[src/rtl/bdc_pkg.sv]
// Shared BDC definitions: opcode bytes, command sequencer states and the
// host command record latched by bdc_cmd_sequencer.
package bdc_pkg;

    localparam logic [7:0] BACKGROUND    = 8'h90;
    localparam logic [7:0] READ_STATUS   = 8'hE4;
    localparam logic [7:0] WRITE_CONTROL = 8'hC4;
    localparam logic [7:0] READ_BYTE     = 8'hE0;
    localparam logic [7:0] WRITE_BYTE    = 8'hC0;
    localparam logic [7:0] GO            = 8'h08;

    typedef enum logic [2:0] {
        IDLE   = 3'd0,
        ISSUE  = 3'd1,
        SETTLE = 3'd2,
        WAIT   = 3'd3,
        DELAY  = 3'd4,
        RESP   = 3'd5
    } bdc_state_e;

    typedef struct packed {
        logic [7:0]  opcode;
        logic [15:0] addr;
        logic        has_addr;
        logic        has_wr;
        logic [7:0]  wdata;
        logic        has_rd;
    } bdc_cmd_t;

endpackage

[src/rtl/bdc_cmd_sequencer.sv]
// Runs one BDC command (opcode, optional address/write byte, target-clock
// delay, optional read) over a byte-level bdc_interface and returns one response.
module bdc_cmd_sequencer
    import bdc_pkg::*;
#(
    parameter int DELAY_TCYC  = 16,
    parameter int TIMEOUT_CYC = 65535
) (
    input  logic       clk,
    input  logic       rst,
    input  logic       cmd_valid,
    output logic       cmd_ready,
    input  logic [7:0] cmd_opcode,
    input  logic [15:0] cmd_addr,
    input  logic       cmd_has_addr,
    input  logic       cmd_has_wr,
    input  logic [7:0] cmd_wdata,
    input  logic       cmd_has_rd,
    output logic       rsp_valid,
    output logic [7:0] rsp_data,
    output logic       rsp_err,
    input  logic       tgt_clk_pulse,
    output logic [7:0] bdc_wdata,
    output logic       bdc_send,
    output logic       bdc_read,
    input  logic [7:0] bdc_rdata,
    input  logic       bdc_ready,
    output bdc_state_e state_dbg
);

    localparam int DW = $clog2(DELAY_TCYC + 1);
    localparam int TW = $clog2(TIMEOUT_CYC + 1);
    localparam logic [DW-1:0] DLY_MAX  = DW'(DELAY_TCYC);
    localparam logic [DW-1:0] DLY_LAST = DW'(DELAY_TCYC - 1);
    localparam logic [TW-1:0] TMO_MAX  = TW'(TIMEOUT_CYC);

    bdc_state_e      state, next_state;
    bdc_cmd_t        cmd_in;
    logic [3:0][7:0] byte_list, list_d;
    logic [1:0]      idx, last_idx, last_d;
    logic            rd_req, rd_phase, dly_first;
    logic [DW-1:0]   dly_cnt;
    logic [TW-1:0]   tmo_cnt;

    logic       accept, strobe_send, strobe_read, idx_inc, capture, tmo_hit;
    logic       dly_count, dly_hit;
    logic [7:0] wdata_d;

    // Host handshake: a command transfers on a cycle with cmd_valid && cmd_ready;
    // cmd_ready is high exactly while IDLE, so busy-time offers are simply held off.
    assign cmd_ready = (state == IDLE);
    assign accept    = cmd_ready && cmd_valid;
    assign state_dbg = state;

    assign cmd_in = '{opcode:   cmd_opcode,
                      addr:     cmd_addr,
                      has_addr: cmd_has_addr,
                      has_wr:   cmd_has_wr,
                      wdata:    cmd_wdata,
                      has_rd:   cmd_has_rd};

    always_comb begin
        list_d    = '0;
        list_d[0] = cmd_in.opcode;
        last_d    = 2'd0;
        if (cmd_in.has_addr) begin
            list_d[1] = cmd_in.addr[15:8];
            list_d[2] = cmd_in.addr[7:0];
            last_d    = 2'd2;
        end
        if (cmd_in.has_wr) begin
            if (cmd_in.has_addr) begin
                list_d[3] = cmd_in.wdata;
                last_d    = 2'd3;
            end else begin
                list_d[1] = cmd_in.wdata;
                last_d    = 2'd1;
            end
        end
    end

    // The pulse seen in the first DELAY cycle is deliberately not counted.
    assign dly_count = (state == DELAY) && !dly_first && tgt_clk_pulse;
    assign dly_hit   = dly_count && (dly_cnt == DLY_LAST);

    always_comb begin
        next_state  = state;
        strobe_send = 1'b0;
        strobe_read = 1'b0;
        idx_inc     = 1'b0;
        capture     = 1'b0;
        tmo_hit     = 1'b0;
        wdata_d     = bdc_wdata;
        unique case (state)
            IDLE: begin
                if (accept) begin
                    strobe_send = 1'b1;
                    wdata_d     = list_d[0];
                    next_state  = ISSUE;
                end
            end
            ISSUE:  next_state = SETTLE;
            SETTLE: next_state = WAIT;
            WAIT: begin
                if (bdc_ready) begin
                    if (rd_phase) begin
                        capture    = 1'b1;
                        next_state = RESP;
                    end else if (idx == last_idx) begin
                        next_state = DELAY;
                    end else begin
                        idx_inc     = 1'b1;
                        strobe_send = 1'b1;
                        wdata_d     = byte_list[idx + 2'd1];
                        next_state  = ISSUE;
                    end
                end else if (tmo_cnt == TMO_MAX) begin
                    tmo_hit    = 1'b1;
                    next_state = RESP;
                end
            end
            DELAY: begin
                if (dly_hit) begin
                    if (rd_req) begin
                        strobe_read = 1'b1;
                        next_state  = ISSUE;
                    end else begin
                        next_state = RESP;
                    end
                end
            end
            RESP:    next_state = IDLE;
            default: next_state = IDLE;
        endcase
    end

    always_ff @(posedge clk or negedge rst) begin
        if (!rst) begin
            state <= IDLE;
        end else begin
            state <= next_state;
        end
    end

    always_ff @(posedge clk or negedge rst) begin
        if (!rst) begin
            byte_list <= '0;
            idx       <= 2'd0;
            last_idx  <= 2'd0;
            rd_req    <= 1'b0;
            rd_phase  <= 1'b0;
        end else begin
            if (accept) begin
                byte_list <= list_d;
                idx       <= 2'd0;
                last_idx  <= last_d;
                rd_req    <= cmd_in.has_rd;
                rd_phase  <= 1'b0;
            end else begin
                if (idx_inc) idx <= idx + 2'd1;
                if (strobe_read) rd_phase <= 1'b1;
            end
        end
    end

    // Per-byte watchdog restarts on every strobe and runs through SETTLE and WAIT.
    always_ff @(posedge clk or negedge rst) begin
        if (!rst) begin
            tmo_cnt   <= '0;
            dly_cnt   <= '0;
            dly_first <= 1'b0;
        end else begin
            if (state == ISSUE) begin
                tmo_cnt <= '0;
            end else if ((state == SETTLE || state == WAIT) && tmo_cnt != TMO_MAX) begin
                tmo_cnt <= tmo_cnt + 1'b1;
            end
            if (state != DELAY && next_state == DELAY) begin
                dly_first <= 1'b1;
                dly_cnt   <= '0;
            end else if (state == DELAY) begin
                dly_first <= 1'b0;
                if (dly_count && dly_cnt != DLY_MAX) dly_cnt <= dly_cnt + 1'b1;
            end
        end
    end

    always_ff @(posedge clk or negedge rst) begin
        if (!rst) begin
            bdc_wdata <= 8'h00;
            bdc_send  <= 1'b0;
            bdc_read  <= 1'b0;
            rsp_valid <= 1'b0;
            rsp_data  <= 8'h00;
            rsp_err   <= 1'b0;
        end else begin
            bdc_wdata <= wdata_d;
            bdc_send  <= strobe_send;
            bdc_read  <= strobe_read;
            rsp_valid <= (next_state == RESP);
            if (next_state == RESP) begin
                rsp_data <= capture ? bdc_rdata : 8'h00;
                rsp_err  <= tmo_hit;
            end
        end
    end

endmodule

[config.mk]
export PLATFORM = ihp-sg13g2
export DESIGN_NAME = bdc_cmd_sequencer
export DESIGN_NICKNAME = d
export VERILOG_FILES = /design/src/rtl/bdc_pkg.sv /design/src/rtl/bdc_cmd_sequencer.sv
export SDC_FILE = /design/constraint.sdc
export NUM_CORES = 1
export LEC_CHECK = 0
export BUFFER_PORTS_ARGS = -buffer_cell sg13g2_buf_2
export CAP_MARGIN = 10
export CORE_MARGIN = 20
export CORE_UTILIZATION = 50
export CTS_CLUSTER_DIAMETER = 200
export CTS_CLUSTER_SIZE = 8
export DETAILED_ROUTE_END_ITERATION = 6
export PLACE_DENSITY = 0.78
export SYNTH_ARGS = -nofsm -noshare
export SYNTH_HDL_FRONTEND = slang
export SYNTH_SLANG_ARGS = --single-unit
[constraint.sdc]
create_clock -name clk -period 1.8 [get_ports clk]
set_clock_uncertainty 0.2 [all_clocks]
set_input_delay 0.45 -clock clk [delete_from_list [all_inputs] [get_ports clk]]
set_output_delay 0.45 -clock clk [all_outputs]
set_load 0.1 [all_outputs]
==> run metrics, run 1 <==
R2R depth=7; crit path max fanout=7; clock slew at reported path FFs=roughly 0.03 ns; ANT nets after route=0; CTS HTree Levels=4; yosys warns=1; global route overflow=0; Metal4 WL post-DR=294 µm; CP Data Required Time=1.15 ns; Critical Path Start Type=flop; Hold Violations, Final=0; period utilization=a little over nine tenths; die area=25650 µm²; DP Cell Count=465; wire length per cell=25.18 µm; slew at the pin closest to its max-slew limit=around 0.38 ns; pwr/cell area=771.8 nW/µm²; GRT Total Usage=6.806%; flops & latches, synth=83; CTS Hold Bufs=0; final core utilization=60.21%; crit-path max cell delay=0.24 ns; Slowest cell on crit path=buf_2; Worst-Skew Late Latency=0.33 ns; share of cells above drive strength 1=approximately a fifth; CP Depth=3; WL final=12470 µm; DR iter-0 viols=141; Worst slew margin=84.74%; IO Count=72; worst path bufs/invs=2; FILL cells=between 700 and 800; CP top delay family=buffers and inverters; port bufs=around 70; fmax=0.5889 GHz; number of core rows=31; arrival time worst endpoint=1.05 ns; max cap viols=0; Top Layer Used=Metal4; area of the core=14060 µm²; Final Net Count=532; vias in the first global route=3265; clk sinks=83; post-cts sizing count=0; CTS Buffer Depth=2; die width=160.2 µm; crit end category=output port; tap cells=0; Starting Density=about half; Die Ht=between 150 and 200 µm; Worst Hold Class=reg -> reg; Vias per Instance=6.127; Setup Total Neg Slack=0 ns; DPL Wire Length=9993 µm; # diodes=0; Worst Hold Depth=2; final cell count without fillers=495; status=complete, but fails checks; Cell variety after synth=30; post-route cell area=approximately 8500 µm²; crit-path cells=buf_1 -> nor3_2 -> buf_2; initial antenna violation count=0; Slew Limit Fails=0; mapped cell area=~7200 µm²; root buf cell=buf_4; Syn Nets=between 400 and 500; DR vias=3033; RSZ-0062 raised after global routing=false; worst vdd ir=~0.0075 V; Setup-failing EPs final=0; drt pass-1 iters=4; Setup CP Type=reg -> out; Num CTS Buffers=17; violated checks=max-fanout violations; leak pwr=402.5 nW; DR WL Metal3=5308 µm; crit path time final=roughly 1.7 ns; largest net degree at the start of global routing=17; CTS tree=built; max-fanout violation count=1; Syn-to-layout area delta=17.27%; Seq/Total Area, Yosys=56.32%; Placer Congestion=between 0.5 and 0.6; DR DRC count=0; setup bufs post-CTS=0; Mapped Cells=373; first-pass GRT wire length=20210 µm; mean area per synthesized cell=just under 20 µm²; wire length on Metal2=a little under 7000 µm; dpl cell area=8003 µm²
layer usage:
layer,vias up,global-route usage (%)
Metal5,-,0
Metal4,0,0
Metal3,61,10.50
Metal2,1371,17.58
Metal1,1601,-
power breakdown:
part           internal (mW)  total (mW)  switching [mW]
Combinational          0.776        1.91            1.13
Sequential              3.24        3.46           0.229
Clock                  0.691        1.16           0.472
Total                   4.70        6.53            1.83
sequential cells by signal, indices dropped and copies added, names as in the netlist, 2 cells and up:
register / flops
bdc_wdata: 8
last_idx: 2
state_dbg: 3
idx: 2
rsp_data: 8
byte_list: 32
dly_cnt: 5
tmo_cnt: 16
logic make-up (layout without fill, tap and decap cells):
| logic type | after synthesis | after routing | synth area share [%] |
|---|---|---|---|
| and+or+nand+nor | 137 | 137 | 16.29 |
| DFF | 83 | 83 | 56.32 |
| AOI/OAI and AO/OA | 70 | 70 | 9.746 |
| muxes | 36 | 36 | 11.26 |
| buffers and inverters | 32 | 154 | 3.368 |
| xor gates and xnor gates | 15 | 15 | 3.016 |
final timing paths:
path                                from            end  slack [ns]
max in group asynchronous            rst    rsp_data[6]        0.82
min in group asynchronous            rst   state_dbg[2]        0.12
setup / recovery            state_dbg[0]      cmd_ready        0.10
hold / removal             byte_list[20]  byte_list[20]        0.08
hold reg to reg            byte_list[20]  byte_list[20]        0.08
setup reg to reg              tmo_cnt[0]    rsp_data[4]        0.20
layout make-up:
type | instances | area, µm² | share of cell area, %
Sequential cell | 83 | 4068 | 48.05
Multi-Input combinational cell | 258 | 2918 | 34.46
Timing Repair Buffer | 111 | 947.1 | 11.19
Clock inverter | 13 | 70.76 | 0.8358
Clock buffer | 17 | 391.9 | 4.629
Inverter | 13 | 70.76 | 0.8358
stage by stage:
step | power (mW) | hold slack [ns] | worst slack, ns
floorplan | 4.985 | 0.06165 | 0.01455
global placement | 5.363 | 0.07166 | 0.1565
detailed placement | 5.411 | 0.07803 | 0.1191
CTS | 6.586 | 0.07466 | 0.07266
global route | 6.825 | 0.08040 | 0.02495
finish | 6.534 | 0.08314 | 0.1018
synth_stat cells:
cell      count  area share [%]
nand2_1      56             5.6
buf_8         1            0.33
or2_2         1            0.15
inv_1        13            0.98
or3_1         4            0.70
a22oi_1      10             1.5
a221oi_1      2            0.40
mux4_1        8             4.2
or4_1         2            0.40
xnor2_1      15             3.0
buf_2         2            0.25
buf_1        14             1.4
buf_4         2            0.40
mux2_1       28             7.0
or2_1         1            0.13
nor4_1        4            0.60
dfrbpq_1     83              56
nand3_1       8             1.0
and2_1       17             2.1
a21oi_1      15             1.9
nor2_1       19             1.9
nand4_1       2            0.30
nor4_2        1            0.30
nand2b_1      5            0.63
and3_1        2            0.35
nand3b_1      3            0.53
o21ai_1      32             4.0
a21o_1       11             1.9
nor2b_1       4            0.50
nor3_1        8             1.0
placed cells by master, fill, tap and decap left out, drive strengths merged:
master  instances
a21o           11
a21oi          15
a221oi          2
a22oi          10
and2           17
and3            2
buf           128
dfrbpq         83
inv            26
mux2           28
mux4            8
nand2          56
nand2b          5
nand3           8
nand3b          3
nand4           2
nor2           19
nor2b           4
nor3            8
nor4            5
o21ai          32
or2             2
or3             4
or4             2
xnor2          15
worst min-delay path: cells and delay by family, from the launching register on:
kind             cells  cell delay [ns]
AO/OA/AOI/OAI        1             0.04
flip-flops           1             0.18
AND/OR/NAND/NOR      1             0.03
Note: power is estimated with default switching activity, not from simulation.
==> inputs of run 2 (changes only) <==
--- a/config.mk
+++ b/config.mk
@@ -12,7 +12,7 @@
 export CTS_CLUSTER_DIAMETER = 200
 export CTS_CLUSTER_SIZE = 8
 export DETAILED_ROUTE_END_ITERATION = 6
-export PLACE_DENSITY = 0.78
+export PLACE_DENSITY = 0.71
 export SYNTH_ARGS = -nofsm -noshare
 export SYNTH_HDL_FRONTEND = slang
 export SYNTH_SLANG_ARGS = --single-unit
==> run 2 against run 1 <==
  * The flow still finishes with violations (max-fanout violations)
  * Register-to-register slack about the same
  * Utilization up 0.23 points
  * Non-clock buffer count up 4
  * Combinational power about the same
  * Highest routed layer unchanged
  * Worst hold slack about the same
  * Cell area up 0.39%
  * Sequential cell count unchanged
  * Sequential power about the same
  * Fmax up 0.53%
  * Die area unchanged
  * Clock power about the same
==> run metrics, run 2 (same netlist as run 1, synthesis figures left out) <==
clk sinks=83; CP Data Required Time=~1.2 ns; Worst Hold Class=reg -> reg; commonest non-fill, non-tap cell in the layout=dfrbpq_1; RSZ-0062 raised after global routing=false; Critical Path Start Type=flop; R2R depth=6; Metal4 WL post-DR=62 µm; tap cells=0; Biggest register=byte_list; Worst Hold Depth=2; vias in the first global route=3229; initial antenna violation count=0; share of cells above drive strength 1=19.64%; CTS HTree Levels=4; Starting Density=51.34%; DR iter-0 viols=132; Hold Violations, Final=0; period utilization=93.84%; commonest non-fill, non-tap cells in the layout=82 x dfrbpq_1, 76 x buf_2, 56 x nand2_1; Setup-failing EPs final=0; wire length per cell=25.85 µm; Num CTS Buffers=17; setup bufs post-CTS=0; CTS tree=built; slew at the pin closest to its max-slew limit=0.3854 ns; Placer Congestion=0.5256; port bufs=71; global route overflow=0; DR WL Metal3=5427 µm; Slew Limit Fails=0; die width=160.2 µm; number of core rows=31; crit path time final=1.689 ns; crit path max fanout=6; DPL Wire Length=10260 µm; area of the core=14060 µm²; final cell count without fillers=499; FILL cells=723; leak pwr=396.3 nW; CTS Hold Bufs=0; arrival time worst endpoint=1.04 ns; DR vias=about 3000; Syn-to-layout area delta=17.72%; GRT Total Usage=7.101%; pwr/cell area=slightly below 800 nW/µm²; IO Count=around 70; ANT nets after route=0; worst vdd ir=0.01972 V; Final Net Count=between 500 and 600; clock slew at reported path FFs=0.04 ns; crit end category=output port; Worst R2R Start=tmo_cnt[0]; first-pass GRT wire length=20840 µm; # diodes=0; Vias per Instance=5.992; r2r setup slk=approximately 0.20 ns; FF-to-FF End=tmo_cnt[3]; Setup Total Neg Slack=0 ns; largest net degree at the start of global routing=17; fmax=0.5920 GHz; max cap viols=0; DR DRC count=0; drt pass-1 iters=4; WL final=12900 µm; DP Cell Count=around 470; die area=25650 µm²; Largest regs=byte_list: 32 flops, tmo_cnt: 16 flops; wire length on Metal2=between 7000 and 8000 µm; Top Layer Used=Metal4; violated checks=max-fanout violations; Worst slew margin=84.63%; WHS Endpoint=byte_list[16]; root buf cell=buf_4; max-fanout violation count=1; WHS=just over 0.08 ns; HP Start=byte_list[16]; max reg flops=32; post-cts sizing count=0; status=complete, but fails checks; Worst-Skew Late Latency=0.34 ns; CTS Buffer Depth=2; Setup CP Type=reg -> out; Die Ht=160.2 µm
run 2: cell count changes in the layout (fill, tap and decap cells not counted):
cell / delta
buf_1: +5
buf_2: -2
buf_4: +1
run 2: how the worst max path moves through the flow:
stage,startpoint,endpoint
floorplan,state_dbg[0],rsp_data[0]
global placement,tgt_clk_pulse,rsp_data[0]
detailed placement,tgt_clk_pulse,rsp_err
CTS,state_dbg[0],cmd_ready
global route,state_dbg[0],cmd_ready
finish,state_dbg[0],cmd_ready
run 2: power by group:
| group | total (mW) | internal [mW] | switching, mW |
|---|---|---|---|
| Sequential | 3.47 | 3.24 | 0.239 |
| Clock | 1.17 | 0.692 | 0.477 |
| Combinational | 1.92 | 0.779 | 1.14 |
run 2: through the flow:
stage / instance area [µm²] / utilization [%] / power (mW) / worst slack, ns
final: 8499 / 60.44 / 6.564 / 0.1109
after global routing: 8499 / 60.44 / 6.860 / 0.02927
after CTS: 8499 / 60.44 / 6.600 / 0.09368
after detailed placement: 8036 / 57.15 / 5.428 / 0.1529
after global placement: 8036 / 57.15 / 5.382 / 0.2024
after floorplan: 7229 / - / 4.985 / 0.01455
run 2: final cells by class:
cell class | instances | area (µm²) | share of cell area (%)
flip-flops and latches | 83 | 4068 | 47.87
inverters | 13 | 70.76 | 0.8326
clock inverters | 13 | 70.76 | 0.8326
multi-input cells | 258 | 2918 | 34.33
clock buffers | 17 | 391.9 | 4.611
repair buffers | 115 | 979.8 | 11.53
run 2: routing by layer:
layer	GRT usage [%]	up-vias
Metal5	0	-
Metal2	18.49	1361
Metal3	10.83	18
Metal4	0	0
Metal1	-	1611
run 2: worst max-delay path, cell delays in order (launching register included):
cell and delay [ns]:
dfrbpq_1 0.24, buf_1 0.15, nor3_2 0.08, buf_2 0.23
==> inputs of run 3 (changes only) <==
--- a/config.mk
+++ b/config.mk
@@ -7,7 +7,6 @@
 export LEC_CHECK = 0
 export BUFFER_PORTS_ARGS = -buffer_cell sg13g2_buf_2
 export CAP_MARGIN = 10
-export CORE_MARGIN = 20
 export CORE_UTILIZATION = 50
 export CTS_CLUSTER_DIAMETER = 200
 export CTS_CLUSTER_SIZE = 8
==> run 3 against run 2 <==
  * The flow still finishes with violations (max-fanout violations)
  * Sequential share of layout area barely moved
  * Sequential power barely moved
  * Critical path depth rose by 3
  * Critical path type is now reg -> reg
  * Critical endpoint is now tmo_cnt[13]
  * Largest cell class unchanged
==> run metrics, run 3 (same netlist as run 1, synthesis figures left out) <==
IO Count=72; Worst-Skew Late Latency=0.33 ns; commonest non-fill, non-tap cell in the layout=dfrbpq_1; register share of total power=between 50% and 60%; DR iter-0 viols=104; crit path time final=roughly 1.6 ns; first-pass GRT wire length=19900 µm; drt pass-1 iters=4; CTS Buffer Depth=2; area of the core=about 14000 µm²; crit end category=flop; share of cells above drive strength 1=19.28%; HP Start=byte_list[21]; Worst R2R Start=tmo_cnt[0]; Vias per Instance=6.006; NetSw=1.841 mW; crit path max fanout=6; RSZ-0062 raised after global routing=false; global route overflow=0; Clock power frac=17.8%; DR DRC count=0; vias in the first global route=3232; Setup crit start=tmo_cnt[0]; Starting Density=51.55%; ANT nets after route=0; Placer Congestion=roughly 0.54; r2r setup slk=0.18 ns; CP Data Required Time=between 1.5 and 2 ns; fmax=between 0.6 and 0.7 GHz; max reg flops=32; tap cells=0; Slew Limit Fails=0; clk sinks=83; final cell count without fillers=498; max-fanout violation count=1; status=complete, but fails checks; cell internal pwr=4.703 mW; Biggest register=byte_list; CTS Hold Bufs=0; leak pwr=391.9 nW; Sw Ratio=28.13%; die area=24070 µm²; die width=155.2 µm; number of core rows=31; GRT Total Usage=7.183%; Setup-failing EPs final=0; violated checks=max-fanout violations; period utilization=90.22%; Hold Violations, Final=0; Logic pwr share=29.3%; Worst slew margin=between 80% and 90%; DP Cell Count=468; root buf cell=buf_4; CTS tree=built; max cap viols=0; largest net degree at the start of global routing=17; Largest regs=byte_list: 32 flops, tmo_cnt: 16 flops; wire length per cell=24.71 µm; Critical Path Start Type=flop; Setup CP Type=reg -> reg; pwr/cell area=770.7 nW/µm²; # diodes=0; CTS HTree Levels=4; Final Net Count=between 500 and 600; Die Ht=between 150 and 200 µm; Syn-to-layout area delta=17.62%; arrival time worst endpoint=1.60 ns; WL final=12310 µm; Worst Hold Class=reg -> reg; DPL Wire Length=9827 µm; Num CTS Buffers=17; worst vdd ir=between 0.02 and 0.03 V; Setup Total Neg Slack=0 ns; slew at the pin closest to its max-slew limit=0.4445 ns; initial antenna violation count=0; commonest non-fill, non-tap cells in the layout=82 x dfrbpq_1, 74 x buf_2, 56 x nand2_1; clock slew at reported path FFs=roughly 0.03 ns; port bufs=71; DR vias=2991
-- run 3: changes by cell type in the layout (fill, tap and decap cells not counted) --
cell	delta
buf_1	+2
buf_4	-1
buf_2	-2
nor4_1	-1
nor4_2	+1
-- run 3: path summary, 6_finish.rpt --
check,end,cells past startpoint
hold / removal,byte_list[21],2
min in group asynchronous,bdc_wdata[7],2
setup / recovery,tmo_cnt[13],6
hold reg to reg,byte_list[21],2
setup reg to reg,tmo_cnt[13],6
max in group asynchronous,tmo_cnt[5],3
-- run 3: repair_timing --
action                                  4_1_cts  5_1_grt
gates resized for setup                       0        1
endpoints found under the setup margin        0        7
setup buffers                                 0        0
-- run 3: metrics by stage --
| step | setup slack (ns) | hold WS [ns] | power, mW | area, µm² | util, % |
|---|---|---|---|---|---|
| 2_1_floorplan | 0.01455 | 0.06165 | 4.985 | 7229 | - |
| 3_3_place_gp | 0.1468 | 0.07323 | 5.378 | 8018 | 57.25 |
| 3_5_place_dp | 0.08021 | 0.07654 | 5.421 | 8018 | 57.25 |
| 4_1_cts | 0.09399 | 0.08359 | 6.585 | 8481 | 60.55 |
| 5_1_grt | 0.04596 | 0.07950 | 6.836 | 8491 | 60.63 |
| 6_report | 0.1760 | 0.08372 | 6.544 | 8491 | 60.63 |
-- run 3: cell type report --
cell class,count,area (µm²)
Multi-Input combinational cell,258,2928
Inverter,13,70.76
Fill cell,727,5514
Clock inverter,13,70.76
Sequential cell,83,4068
Clock buffer,17,391.9
Timing Repair Buffer,114,961.6
-- run 3: worst max-delay path, stage by stage (launching register included) --
cell	delay (ns)
dfrbpq_1	0.24
nand4_1	0.18
buf_1	0.13
or4_1	0.24
a21oi_1	0.20
nand3_1	0.13
a221oi_1	0.15
-- run 3: power by group through the flow --
stage / Combinational (mW) / Sequential (mW) / Clock [mW]
finish: 1.92 / 3.46 / 1.16
global route: 2.06 / 3.52 / 1.25
CTS: 1.93 / 3.47 / 1.18
detailed placement: 1.92 / 3.50 / 0
global placement: 1.89 / 3.48 / 0
floorplan: 1.11 / 3.88 / 0
-- run 3: per-layer routing --
layer,wire [µm],GRT usage [%],vias up,part of all wire [%]
Metal3,5443,11.89,23,44
Metal4,137,0,2,1.1
Metal5,7,0,-,0.057
Metal2,6720,17.44,1352,55
Metal1,-,-,1614,-
